[src/rtl/inst_encoder.sv]
// Instruction encoder: turns field-level requests into 32-bit MIPS-style
// words and streams them into instruction memory at sequential addresses.
// Each j/beq/bne can be followed by DELAY_NOPS auto-inserted NOP words.
// Once 2**ADDR_W words have been written, the block stops writing until reset.
//
// Handshake: a request is taken on a rising edge when in_valid && in_ready.
// in_ready is a registered function of state and full only. While in_ready
// is low, the requester holds in_valid and all fields stable.
module inst_encoder #(
  parameter int ADDR_W     = 8,
  parameter int DELAY_NOPS = 1
) (
  input  logic              clk,
  input  logic              rst,
  input  logic              in_valid,
  output logic              in_ready,
  input  logic [2:0]        op_sel,
  input  logic              nop_req,
  input  logic [4:0]        rs,
  input  logic [4:0]        rt,
  input  logic [4:0]        rd,
  input  logic [5:0]        funct,
  input  logic [15:0]       imm,
  input  logic [25:0]       jaddr,
  output logic              wr_en,
  output logic [ADDR_W-1:0] wr_addr,
  output logic [31:0]       wr_data,
  output logic [ADDR_W:0]   count,
  output logic              full,
  output logic [1:0]        state_o
);

  typedef enum logic [1:0] {
    IDLE = 2'd0,
    PAD  = 2'd1,
    FULL = 2'd2
  } state_t;

  localparam logic [ADDR_W:0] FULL_CNT = {1'b1, {ADDR_W{1'b0}}};
  localparam logic [1:0]      LAST_PAD = 2'(DELAY_NOPS - 1);

  state_t            state_q;
  logic [1:0]        pad_cnt_q;
  logic              in_ready_q;
  logic              wr_en_q;
  logic [ADDR_W-1:0] wr_addr_q;
  logic [31:0]       wr_data_q;
  logic [ADDR_W:0]   count_q;
  logic              full_q;

  logic [31:0]       enc_d;
  logic              is_branch_d;
  logic [ADDR_W:0]   count_d;
  logic              hit_full_d;

  // Encode the presented request; nop_req overrides op_sel.
  always_comb begin
    enc_d       = 32'h0;
    is_branch_d = 1'b0;
    if (!nop_req) begin
      case (op_sel)
        3'd0: enc_d = {6'b000000, rs, rt, rd, 5'b00000, funct};
        3'd1: enc_d = {6'b001000, rs, rt, imm};
        3'd2: enc_d = {6'b001100, rs, rt, imm};
        3'd3: enc_d = {6'b100011, rs, rt, imm};
        3'd4: enc_d = {6'b101011, rs, rt, imm};
        3'd5: begin enc_d = {6'b000010, jaddr};    is_branch_d = 1'b1; end
        3'd6: begin enc_d = {6'b000100, rs, rt, imm}; is_branch_d = 1'b1; end
        default: begin enc_d = {6'b000101, rs, rt, imm}; is_branch_d = 1'b1; end
      endcase
    end
  end

  // Count after the write being launched this edge; full when it hits 2**ADDR_W.
  always_comb begin
    count_d    = count_q + 1'b1;
    hit_full_d = (count_d == FULL_CNT);
  end

  // Control FSM with registered outputs; count tracks words written including the one on wr_data.
  always_ff @(posedge clk) begin
    if (rst) begin
      state_q    <= IDLE;
      pad_cnt_q  <= 2'd0;
      in_ready_q <= 1'b1;
      wr_en_q    <= 1'b0;
      wr_addr_q  <= '0;
      wr_data_q  <= 32'h0;
      count_q    <= '0;
      full_q     <= 1'b0;
    end else begin
      wr_en_q <= 1'b0;
      case (state_q)
        IDLE: begin
          if (in_valid && in_ready_q) begin
            wr_en_q   <= 1'b1;
            wr_addr_q <= count_q[ADDR_W-1:0];
            wr_data_q <= enc_d;
            count_q   <= count_d;
            if (hit_full_d) begin
              state_q    <= FULL;
              full_q     <= 1'b1;
              in_ready_q <= 1'b0;
            end else if (is_branch_d && (DELAY_NOPS > 0)) begin
              state_q    <= PAD;
              pad_cnt_q  <= 2'd0;
              in_ready_q <= 1'b0;
            end
          end
        end
        PAD: begin
          wr_en_q   <= 1'b1;
          wr_addr_q <= count_q[ADDR_W-1:0];
          wr_data_q <= 32'h0;
          count_q   <= count_d;
          pad_cnt_q <= pad_cnt_q + 2'd1;
          if (hit_full_d) begin
            state_q <= FULL;
            full_q  <= 1'b1;
          end else if (pad_cnt_q == LAST_PAD) begin
            state_q    <= IDLE;
            in_ready_q <= 1'b1;
          end
        end
        default: begin
          state_q    <= FULL;
          in_ready_q <= 1'b0;
        end
      endcase
    end
  end

  assign in_ready = in_ready_q;
  assign wr_en    = wr_en_q;
  assign wr_addr  = wr_addr_q;
  assign wr_data  = wr_data_q;
  assign count    = count_q;
  assign full     = full_q;
  assign state_o  = state_q;

endmodule

[config.mk]
export PLATFORM = asap7
export DESIGN_NAME = inst_encoder
export DESIGN_NICKNAME = d
export VERILOG_FILES = /design/src/rtl/inst_encoder.sv
export SDC_FILE = /design/constraint.sdc
export NUM_CORES = 1
export LEC_CHECK = 0
export CAP_MARGIN = 20
export CORE_UTILIZATION = 45
export CORNER = BC
export CTS_CLUSTER_DIAMETER = 40
export DETAILED_ROUTE_END_ITERATION = 10
export DONT_BUFFER_PORTS = 1
export PLACE_DENSITY = 0.65
export SYNTH_ARGS = -nofsm -noshare
export SYNTH_HDL_FRONTEND = slang
export SYNTH_SLANG_ARGS = --single-unit
[constraint.sdc]
# times in ps, capacitances in fF
create_clock -name clk -period 180 [get_ports clk]
set_clock_uncertainty 10 [all_clocks]
set_input_delay 18 -clock clk [delete_from_list [all_inputs] [get_ports clk]]
set_output_delay 18 -clock clk [all_outputs]
set_load 3 [all_outputs]
* Word level (Yosys, flattened, before mapping)
Index checks and enable logic that the tools add are counted.
** Storage, ports and cells
- Bits in registers :: 56
- Bits in latches :: 0
- RAM bits :: 0
- Memory bits (read-only) :: 0
- Output and inout port bits :: 54
- Memories :: 0
** Cells by class
- Add/sub/neg operators :: 2
- Multipliers :: 0
- Div/mod/pow operators :: 0
- $lt $le $gt $ge :: 0
- Equal/unequal tests :: 15
- Shift operators :: 0
- Muxes and demuxes :: 31
- Bitwise gates (word level) :: 0
- Reduce and logical (&&, ||, !) cells :: 10
** Operator list (number)
- one-hot mux 32 bit (7 select lines) :: 1
- 2-to-1 mux 32 bit :: 2
- one-hot mux 32 bit (2 select lines) :: 1
- one-hot mux 9 bit (2 select lines) :: 1
- 2-to-1 mux 2 bit :: 8
- one-hot mux 8 bit (2 select lines) :: 1
- 2-to-1 mux 1 bit :: 10
- != test 2 bit, second input constant :: 5
- adder 9 x 1 -> 9 bit, second input constant :: 1
- equality test 3 bit, second input constant :: 3
- equality test 9 bit, second input constant :: 1
- 2-to-1 mux 9 bit :: 1
- 2-to-1 mux 8 bit :: 1
- one-hot mux 2 bit (2 select lines) :: 2
- AND reduction 4 bit :: 2
- equality test 3 x 2 -> 1 bit, second input constant :: 2
- != test 3 bit, second input constant :: 2
- one-hot mux 1 bit (2 select lines) :: 3
- OR reduction 5 bit :: 1
- zero test 2 bit :: 2
- equality test 3 x 1 -> 1 bit, second input constant :: 1
- zero test 3 bit :: 1
- AND reduction 3 bit :: 1
- adder 2 x 1 -> 2 bit, second input constant :: 1
- other kinds (4) :: 4

* Depth between registers and ports, before layout
Gate-level depths: netlist (run 1).
- Depth in word-level cells :: 8
- Gate-level depth with buffers :: 7
- Depth with buffers taken out :: 5

* Worst setup path before layout (run 1)
Ideal clock, no wire load.
- Kind :: reg-to-reg
- Start :: register count_q[4] (netlist: count[4])
- End :: register in_ready_q (netlist: in_ready)
- Library setup time :: 10.8 ps
- Arrival :: 181.5 ps
- Setup slack :: -22.2 ps
- Cell stages (with the launch flop) :: 6
- Buffers on the path :: 0
- Cells stage by stage :: DFFHQNx1 -> OR4x1 -> OR3x2 -> OR3x2 -> AND2x2 -> OA33x2
** Between the ends
- Word-level cells in the longest chain between the ends :: 5
** RTL lines
- from (decl) :: line 48 : logic [ADDR_W:0] count_q;
- from (signal assigned) :: line 99 : count_q <= count_d;
- from (signal assigned) :: line 115 : count_q <= count_d;
- adder 9 x 1 -> 9 bit (*) :: line 76 : count_d = count_q + 1'b1;
- equality test 9 bit (*) :: line 77 : hit_full_d = (count_d == FULL_CNT);
- 2-to-1 mux 1 bit :: line 100 : if (hit_full_d) begin
- 2-to-1 mux 1 bit :: line 95 : if (in_valid && in_ready_q) begin
- one-hot mux 1 bit (2 select lines) :: line 93 : case (state_q)
- to (signal assigned) :: line 85 : in_ready_q <= 1'b1;
- to (signal assigned) :: line 103 : in_ready_q <= 1'b0;
- to (signal assigned) :: line 107 : in_ready_q <= 1'b0;
- to (decl) :: line 44 : logic in_ready_q;
Every way passes the cells marked *; elsewhere a longest branch is shown, timed or not. The select of a mux whose other input is x is not followed.
A chain may end at the register's enable or synchronous reset.

* Worst setup path after layout (run 1)
- Start :: register state_q[0] (netlist: state_o[0])
- End :: register wr_data_q[15] (netlist: wr_data[15])
** Between the ends
- Word-level cells in the longest chain between the ends :: 3
** RTL lines
- from (decl) :: line 42 : state_t state_q;
- from (signal assigned) :: line 83 : state_q <= IDLE;
- from (signal assigned) :: line 101 : state_q <= FULL;
- from (signal assigned) :: line 105 : state_q <= PAD;
- equality test 2 x 1 -> 1 bit or zero test 2 bit (tied branches) :: line 93
- nonzero test 2 bit (no line) or != test 2 bit (tied branches)
- AND reduction 2 bit (no line)
- to (signal assigned) :: line 98 : wr_data_q <= enc_d;
- to (decl) :: line 47 : logic [31:0] wr_data_q;
Several ways; a longest one is shown, not always the timed one.

==> results of run 1 <==
==> cells in the mapped netlist, drive strengths merged (8+ instances only) <==
| master | number |
|---|---|
| OAI21 | 8 |
| AO21 | 26 |
| DFFHQN | 55 |
| AND2 | 25 |
| AND4 | 9 |
| BUF | 25 |
| OA21 | 22 |
| INV | 57 |
| OR3 | 8 |
| AO32 | 13 |
| OA211 | 29 |
| AND3 | 18 |
==> where the power goes <==
group	switching (W)	total (W)	internal, W
logic	0.000136	0.000283	0.000147
registers	0.00000911	0.000506	0.000497
clock network	0.000150	0.000232	0.0000817
total	0.000296	0.00102	0.000725
==> per-stage QoR <==
stage | setup TNS, ps | total power, W
6_report | -62.4 | 0.00102
2_1_floorplan | -115 | 0.000720
4_1_cts | -18.7 | 0.00101
3_5_place_dp | -69.0 | 0.000741
3_3_place_gp | -33.4 | 0.000740
5_1_grt | -186 | 0.00105
==> routing by layer <==
layer  part of all wire [%]  wire length [µm]  vias up
M7                        0                 0        -
M6                        0                 0        0
M5                      6.8                76        0
M4                       12               133       66
M3                       46               515      281
M2                       35               399     1927
M1                        -                 -     1440
==> what timing repair did <==
action	4_1_cts	5_1_grt
setup buffers	2	2
hold buffers	86	6
cloned	2	0
pin swaps	4	5
endpoints found under the hold margin	36	10
setup endpoints to repair	34	43
gates resized for setup	13	16
==> registers in the layout, indices dropped and copies added (netlist names) <==
name	cells
full	1
state_o	2
in_ready	1
pad_cnt_q	2
count	9
wr_en	1
wr_data	31
wr_addr	8
==> tightest hold or removal path: stages <==
cell     delay (ps)
AO21x1           13
AO21x1           14
OA211x2          23
==> final cells by class <==
type / count / share of cell area [%]
clock buffers: 6 / 1.09
clock inverters: 1 / 0.186
inverters: 57 / 4.78
multi-input cells: 207 / 40.1
flip-flops and latches: 55 / 29.3
well taps: 70 / 3.72
tie cells: 1 / 0.0797
repair buffers: 134 / 20.8
==> cell families (layout without fill, tap and decap cells) <==
kind of cell    Yosys count  after routing  share of synthesized area (%)
compound gates          122            122                           32.4
xor+xnor                  2              2                          0.762
buf+inv                  82            198                           10.5
flops                    55             55                           38.1
other cells               1              1                          0.104
simple gates             82             83                           18.1
==> how the worst max path moves through the flow <==
stage / end / depth (start not counted) / slack (ps) / from
detailed placement: in_ready / 5 / -6 / count[4]
floorplan: in_ready / 5 / -19 / count[4]
global route: in_ready / 5 / -10 / count[4]
global placement: in_ready / 5 / -5 / count[4]
CTS: in_ready / 5 / -6 / count[4]
finish: wr_data[15] / 7 / -6 / state_o[0]
==> flow_metrics.env, run 1 <==
export IMPL_cts_buffer_depth=2
export IMPL_grt_max_degree=52
export IMPL_outcome="finished, violations left"
export IMPL_worst_setup_path_type="register to register"
export IMPL_synth_warnings=1
export IMPL_syn_num_nets=414
export IMPL_start_kind="register"
export IMPL_crit_chain="BUFx6f -> INVx4 -> AOI21x1 -> BUFx6f -> AND3x1 -> OR4x1 -> OA211x2"
export IMPL_tritoncts="built"
export IMPL_synth_top_area_share_pct=38.1
export IMPL_finish_instance_area_um2=54.9
export IMPL_dpl_hpwl_um=748
export IMPL_synth_cell_area_um2=42.1
export IMPL_rrSetupSlack_ps=-6
export IMPL_fillers=454
export IMPL_pin_count=124
export IMPL_grt_setup_unrepaired="true"
export IMPL_grt_pass1_wl_um=1730
export IMPL_dp_slack_ps=-6.22
export IMPL_power_density_mw_per_mm2=18600
export IMPL_power_leakage_nw=36.5
export IMPL_routabilityCongestion=0.594
export IMPL_cts_buffers=5
export IMPL_crit_path_end_kind="register"
export IMPL_min_to="wr_data[27]"
export IMPL_dr_pass1_iters=4
export IMPL_cp_slowest_cell="DFFHQNx2"
export IMPL_portBuffers=0
export IMPL_final_layout_size_suffix_gt1_share_pct=53.6
export IMPL_route_detailed_drc=0
export IMPL_ys_seq_elements=55
export IMPL_viasPerCell=6.99
export IMPL_reg2regPathDepth=7
export IMPL_grt_usage_pct=9.94
export IMPL_critPathTopFamily="flip-flops"
export IMPL_start_util_pct=46.4
export IMPL_final_common_cell="BUFx2"
export IMPL_core_area_um2=90.8
export IMPL_grt_util_m3_pct=19.5
export IMPL_m2_usage_pct=20.1
export IMPL_slew_headroom_pct=78.5
export IMPL_drv_cap=0
export IMPL_setup_ws_ps=-6.13
export IMPL_grt_pass1_vias=3548
export IMPL_nets=531
export IMPL_ys_top_cells_by_area="DFFHQNx1, OA211x2, INVx1, AO21x1, OA21x2"
export IMPL_slowest_delay_ps=54
export IMPL_synth_top_flop_cell="DFFHQNx1"
export IMPL_place_inst=426
export IMPL_grt_overflow_total=0
export IMPL_syn_inst=344
export IMPL_clkTransAtPathRegs_ps=38
export IMPL_syn_to_final_growth_pct=30.3
export IMPL_fp_row_count=35
export IMPL_timing_fmax_mhz=5370
export IMPL_fin_crit_sh_pct=103
export IMPL_worstPathArrival_ps=219
export IMPL_hp_start="op_sel[2]"
export IMPL_placed_area_um2=45.9
export IMPL_diodes=0
export IMPL_tightest_slew_ps=68.9
export IMPL_path_common_cell="BUFx6f"
export IMPL_cts_htree_levels=2
export IMPL_drt_iter0_markers=61
export IMPL_synth_cell_types=34
export IMPL_synthArstFlopShare_pct=0
export IMPL_r2r_end="wr_data[15]"
export IMPL_period_needed_ps=186
export IMPL_finalHoldViolCount=0
export IMPL_hold_depth=3
export IMPL_final_util_pct=60.4
export IMPL_clock_sinks=55
export IMPL_vias=3714
export IMPL_wire_per_inst_um=2.12
export IMPL_multi_input_area_um2=22.0
export IMPL_busiest_layer="M2"
export IMPL_drv_slew=0
export IMPL_antenna_left=0
export IMPL_final_cell_mix="BUFx2, INVx1, DFFHQNx1, OA211x2, AO21x1"
export IMPL_required_ps=212
export IMPL_ys_seq_area_share_pct=38.1
export IMPL_avgSynthCellArea_um2=0.122
export IMPL_drt_total_wl_um=1130
export IMPL_setup_viol=18
export IMPL_yosysTopAreaCell="DFFHQNx1"
export IMPL_layout_cells_non_filler=531
export IMPL_die_h_um=11.7
export IMPL_peakVddDrop_uv=5430
export IMPL_die_w_um=11.7
export IMPL_reg2reg_from="state_o[0]"
export IMPL_holdWs_ps=2.48
export IMPL_crit_fanout=10
export IMPL_violations="negative setup slack"
export IMPL_crit_buf_inv=3
export IMPL_clk_latency_ps=45
export IMPL_min_path_type="primary input to register"
export IMPL_m4_usage_pct=4.79
export IMPL_die_area_um2=136
export IMPL_seq_area_um2=16.1
export IMPL_cts_root_buf="BUFx2"
No activity file was read; power rests on OpenSTA's default activity.
==> inputs of run 2 (changes only) <==
- SKIP_LAST_GASP: unset -> 1
==> run 2 against run 1 <==
- the run still ends with negative setup slack unresolved
- cell area is 0.40% lower
- combinational power hardly changed
- maximum frequency is 0.27% higher
- non-clock buffer count stayed put
- worst setup slack better by 0.50 ps
- first-iteration DRC count is 1.6% lower
==> flow_metrics.env, run 2 (synthesis results as in run 1) <==
export IMPL_nets=531
export IMPL_period_needed_ps=186
export IMPL_grt_overflow_total=0
export IMPL_worst_setup_path_type="register to register"
export IMPL_swShare_pct=29.0
export IMPL_rrSetupSlack_ps=-6
export IMPL_tritoncts="built"
export IMPL_grt_max_degree=52
export IMPL_reg2reg_from="state_o[0]"
export IMPL_reg2regPathDepth=7
export IMPL_grt_pass1_vias=3549
export IMPL_internal_power_w=0.000725
export IMPL_diodes=0
export IMPL_vias=3721
export IMPL_clock_sinks=55
export IMPL_switchingPower_w=0.000296
export IMPL_routabilityCongestion=0.594
export IMPL_timing_fmax_mhz=5390
export IMPL_die_w_um=11.7
export IMPL_dpl_hpwl_um=748
export IMPL_cts_buffers=5
export IMPL_start_kind="register"
export IMPL_min_to="wr_data[25]"
export IMPL_fp_row_count=35
export IMPL_required_ps=212
export IMPL_clkPwrFrac_pct=22.8
export IMPL_grt_usage_pct=9.93
export IMPL_fin_crit_sh_pct=103
export IMPL_p_seq_share_pct=49.6
export IMPL_drt_iter0_markers=60
export IMPL_finalHoldViolCount=0
export IMPL_clkTransAtPathRegs_ps=38
export IMPL_hold_depth=3
export IMPL_violations="negative setup slack"
export IMPL_die_h_um=11.7
export IMPL_core_area_um2=90.8
export IMPL_grt_setup_unrepaired="true"
export IMPL_holdWs_ps=2.00
export IMPL_min_path_type="primary input to register"
export IMPL_hp_start="rs[4]"
export IMPL_portBuffers=0
export IMPL_setup_ws_ps=-5.63
export IMPL_dp_slack_ps=-6.22
export IMPL_drv_slew=0
export IMPL_route_m3_wl_um=516
export IMPL_power_density_mw_per_mm2=18700
export IMPL_viasPerCell=7.01
export IMPL_drv_cap=0
export IMPL_pwr_share_comb_pct=27.6
export IMPL_start_util_pct=46.4
export IMPL_antenna_left=0
export IMPL_dr_pass1_iters=4
export IMPL_final_cell_mix="BUFx2, INVx1, DFFHQNx1, OA211x2, BUFx3"
export IMPL_largest_reg_flops=31
export IMPL_m2_length_um=392
export IMPL_m4_length_um=138
export IMPL_crit_path_end_kind="register"
export IMPL_fin_setup_tns_ps=-72.3
export IMPL_r2r_end="wr_data[15]"
export IMPL_slew_headroom_pct=78.6
export IMPL_worstPathArrival_ps=218
export IMPL_drt_total_wl_um=1130
export IMPL_wire_per_inst_um=2.12
export IMPL_power_leakage_nw=36.2
export IMPL_outcome="finished, violations left"
export IMPL_peakVddDrop_uv=5410
export IMPL_route_detailed_drc=0
export IMPL_grt_pass1_wl_um=1730
export IMPL_cts_buffer_depth=2
export IMPL_clk_latency_ps=45
export IMPL_crit_fanout=10
export IMPL_syn_to_final_growth_pct=29.7
export IMPL_die_area_um2=136
export IMPL_setup_viol=26
export IMPL_tightest_slew_ps=68.6
export IMPL_cts_root_buf="BUFx2"
export IMPL_cts_htree_levels=2
export IMPL_final_common_cell="BUFx2"
export IMPL_final_layout_size_suffix_gt1_share_pct=53.6
export IMPL_pin_count=124
-- run 2: cell types whose count changed in the layout (fill, tap and decap cells not counted) --
cell / before / now
INVx5: 2 / 1
AND2x2: 23 / 24
BUFx4f: 1 / 2
INVx3: 0 / 1
BUFx6f: 17 / 14
BUFx3: 24 / 27
AND2x4: 2 / 1
BUFx2: 97 / 96
-- run 2: through the flow --
stage	cells	cell area, µm²	power (W)	util [%]
2_1_floorplan	344	42.4	0.000720	-
3_3_place_gp	426	45.9	0.000740	50.6
3_5_place_dp	426	45.9	0.000741	50.6
4_1_cts	523	53.6	0.00101	59.0
5_1_grt	531	54.6	0.00104	60.2
6_report	531	54.6	0.00102	60.2
-- run 2: area by class of cell --
cell class,count,area [µm²]
Fill cell,457,36.2
Multi-Input combinational cell,207,21.9
Sequential cell,55,16.1
Timing Repair Buffer,134,11.3
Inverter,57,2.60
Tap cell,70,2.04
Clock buffer,6,0.598
Clock inverter,1,0.102
Tie cell,1,0.0437
-- run 2: worst max-delay path, cell delays in order, from the launching register on --
cell	delay, ps
DFFHQNx2	53
BUFx6f	17
INVx3	5
AOI21x1	12
BUFx6f	18
AND4x1	14
OR4x1	25
OA211x2	26
-- run 2: power groups by stage --
stage | sequential [W] | combinational (W) | clock (W)
5_1_grt | 0.000507 | 0.000293 | 0.000245
4_1_cts | 0.000506 | 0.000268 | 0.000234
3_3_place_gp | 0.000523 | 0.000217 | 0
2_1_floorplan | 0.000522 | 0.000198 | 0
3_5_place_dp | 0.000523 | 0.000219 | 0
6_report | 0.000506 | 0.000282 | 0.000233
-- run 2: layer usage --
layer	part of all wire [%]	track usage, %
M2	35	20.1
M4	12	4.79
M6	0	0
M5	6.9	4.38
M7	0	0
M3	46	19.5
-- run 2: what timing repair did --
item                       4_1_cts  5_1_grt
pin swaps                        2        5
gates resized for setup          8       11
hold buffers                    86        5
setup buffers                    2        3
setup endpoints to repair       34       44
cloned                           2        0
hold endpoints to repair        36        9
-- run 2: worst max-delay path by stage --
stage                        to  startpoint  cells after the start  slack [ps]
floorplan              in_ready    count[4]                      5         -19
global placement       in_ready    count[4]                      5          -5
detailed placement     in_ready    count[4]                      5          -6
CTS                    in_ready    count[4]                      5          -6
global route        wr_data[15]  state_o[0]                      7         -10
finish              wr_data[15]  state_o[0]                      7          -6
==> inputs of run 3 (changes only) <==
- ABC_AREA: unset -> 1
==> run 3 against run 2 <==
- the flow finishes with violations (negative hold slack, negative setup slack)
- final cell count is 0.38% higher
- cell area hardly changed
- global-route usage is 1.8 points lower
==> flow_metrics.env, run 3 <==
export IMPL_crit_path_end_kind="register"
export IMPL_final_layout_size_suffix_gt1_share_pct=29.0
export IMPL_grt_usage_pct=8.10
export IMPL_route_detailed_drc=0
export IMPL_tightest_slew_ps=78.8
export IMPL_p_seq_share_pct=50.5
export IMPL_final_cell_mix="INVx1, DFFHQNx1, AOI21x1, NAND2x1, BUFx2"
export IMPL_final_common_cell="INVx1"
export IMPL_switchingPower_w=0.000306
export IMPL_finalHoldViolCount=40
export IMPL_drt_total_wl_um=966
export IMPL_timing_fmax_mhz=5420
export IMPL_start_util_pct=45.9
export IMPL_period_needed_ps=184
export IMPL_fin_crit_sh_pct=102
export IMPL_internal_power_w=0.000691
export IMPL_pin_count=124
export IMPL_layout_cells_non_filler=533
export IMPL_violations="negative hold slack, negative setup slack"
export IMPL_peakVddDrop_uv=5540
export IMPL_cts_htree_levels=2
export IMPL_grt_pass1_wl_um=1560
export IMPL_yosysMostFrequentCell="INVx1"
export IMPL_synthArstFlopShare_pct=0
export IMPL_yosysTopAreaCell="DFFHQNx1"
export IMPL_slowest_delay_ps=54
export IMPL_dp_slack_ps=-8.49
export IMPL_finish_instance_area_um2=54.6
export IMPL_synth_top_area_share_pct=34.8
export IMPL_drv_slew=0
export IMPL_synth_cell_types=27
export IMPL_place_inst=490
export IMPL_clk_latency_ps=43
export IMPL_grt_overflow_total=0
export IMPL_power_w=0.000997
export IMPL_grt_max_degree=42
export IMPL_dr_pass1_iters=3
export IMPL_antenna_left=0
export IMPL_grt_pass1_vias=3525
export IMPL_worst_setup_path_type="register to register"
export IMPL_ys_seq_area_share_pct=34.8
export IMPL_min_path_type="primary input to register"
export IMPL_synth_top_flop_cell="DFFHQNx1"
export IMPL_vias=3399
export IMPL_ys_seq_elements=55
export IMPL_ys_top_cells_by_count="INVx1, DFFHQNx1, AOI21x1"
export IMPL_clock_sinks=55
export IMPL_power_leakage_nw=33.0
export IMPL_crit_buf_inv=1
export IMPL_cts_root_buf="BUFx2"
export IMPL_drv_cap=0
export IMPL_clkPwrFrac_pct=23.5
export IMPL_cp_slowest_cell="DFFHQNx2"
export IMPL_die_area_um2=147
export IMPL_pwr_share_comb_pct=26.0
export IMPL_core_area_um2=100
export IMPL_tritoncts="built"
export IMPL_viasPerCell=6.38
export IMPL_crit_fanout=11
export IMPL_ys_top_cells_by_area="DFFHQNx1, AOI21x1, INVx1, NAND2x1, OAI21x1"
export IMPL_avgSynthCellArea_um2=0.117
export IMPL_synth_cell_area_um2=46.1
export IMPL_path_common_cell="NAND2x2"
export IMPL_crit_chain="NAND2x2 -> AO21x2 -> NAND2x2 -> INVx3 -> AND3x1 -> OA21x2"
export IMPL_required_ps=206
export IMPL_setup_ws_ps=-4.49
export IMPL_largest_reg_flops=31
export IMPL_cts_buffers=5
export IMPL_worstPathArrival_ps=210
export IMPL_swShare_pct=30.7
export IMPL_wire_per_inst_um=1.81
export IMPL_drt_iter0_markers=40
export IMPL_critPathTopFamily="simple AND/OR/NAND/NOR gates"
export IMPL_power_density_mw_per_mm2=18300
export IMPL_syn_num_nets=465
export IMPL_grt_setup_unrepaired="true"
export IMPL_nets=528
export IMPL_diodes=0
export IMPL_outcome="finished, violations left"
export IMPL_clkTransAtPathRegs_ps=38
export IMPL_fp_row_count=37
export IMPL_setup_viol=30
export IMPL_placed_area_um2=50.6
export IMPL_synth_warnings=1
export IMPL_holdWs_ps=-42.9
export IMPL_die_w_um=12.1
export IMPL_dpl_hpwl_um=757
export IMPL_routabilityCongestion=0.528
export IMPL_die_h_um=12.1
export IMPL_start_kind="register"
export IMPL_portBuffers=0
export IMPL_slew_headroom_pct=75.4
export IMPL_syn_to_final_growth_pct=18.5
export IMPL_cts_buffer_depth=2
export IMPL_syn_inst=395
export IMPL_fin_setup_tns_ps=-61.9
==> run 3: cell count changes in the layout (fill, tap and decap cells not counted), sizes merged, moves of 9 or more <==
cell / change
BUF: -60
AOI21: +34
NAND2: +33
INV: +29
OA211: -29
NOR2: +24
AO32: -13
OAI21: +13
AND4: -9
==> run 3: layout make-up <==
cell class	count	area, µm²
repair buffers	72	6.65
inverters	87	3.88
fillers	556	45.7
flip-flops and latches	55	16.1
well taps	74	2.16
multi-input cells	236	25.1
clock buffers	8	0.744
tie cells	1	0.0437
==> run 3: worst paths after layout <==
check / start / endpoint / slack [ps] / depth (start not counted)
setup / recovery: state_o[1] / count[3] / -4 / 6
hold / removal: rst / wr_data[8] / -43 / 1
setup reg to reg: state_o[1] / count[3] / -4 / 6
hold reg to reg: full / full / 29 / 1
==> run 3: logic make-up after synthesis <==
| family | after synthesis | synth area share, % |
|---|---|---|
| AOI/OAI and AO/OA | 125 | 31.1 |
| buffers and inverters | 104 | 11.6 |
| DFF | 55 | 34.8 |
| other | 1 | 0.0949 |
| and+or+nand+nor | 110 | 22.3 |
==> run 3: power groups by stage <==
stage | Combinational [W] | Clock [W] | Sequential (W)
after floorplan | 0.000205 | 0 | 0.000521
after global placement | 0.000227 | 0 | 0.000521
after detailed placement | 0.000229 | 0 | 0.000521
after CTS | 0.000255 | 0.000239 | 0.000503
after global routing | 0.000272 | 0.000250 | 0.000505
final | 0.000259 | 0.000235 | 0.000503
==> run 3: what timing repair did <==
action | in CTS | in global routing
hold buffers | 26 | 2
setup buffers | 4 | 3
pin swaps | 4 | 4
resized for setup | 8 | 4
cloned | 1 | 0
hold endpoints to repair | 43 | 40
setup endpoints to repair | 35 | 48
==> run 3: stage by stage <==
stage / util (%) / hold WS, ps
floorplan: - / 10.1
global placement: 50.4 / 5.64
detailed placement: 50.4 / 5.84
CTS: 53.9 / -44.0
global route: 54.4 / -46.9
finish: 54.4 / -42.9
==> run 3: layer usage <==
layer  wire, µm  share of wire [%]  global-route usage [%]
M4          104                 11                    4.08
M3          450                 47                    16.0
M6            0                  0                       0
M5           75                7.8                    3.64
M2          335                 35                    16.1
M7            0                  0                       0
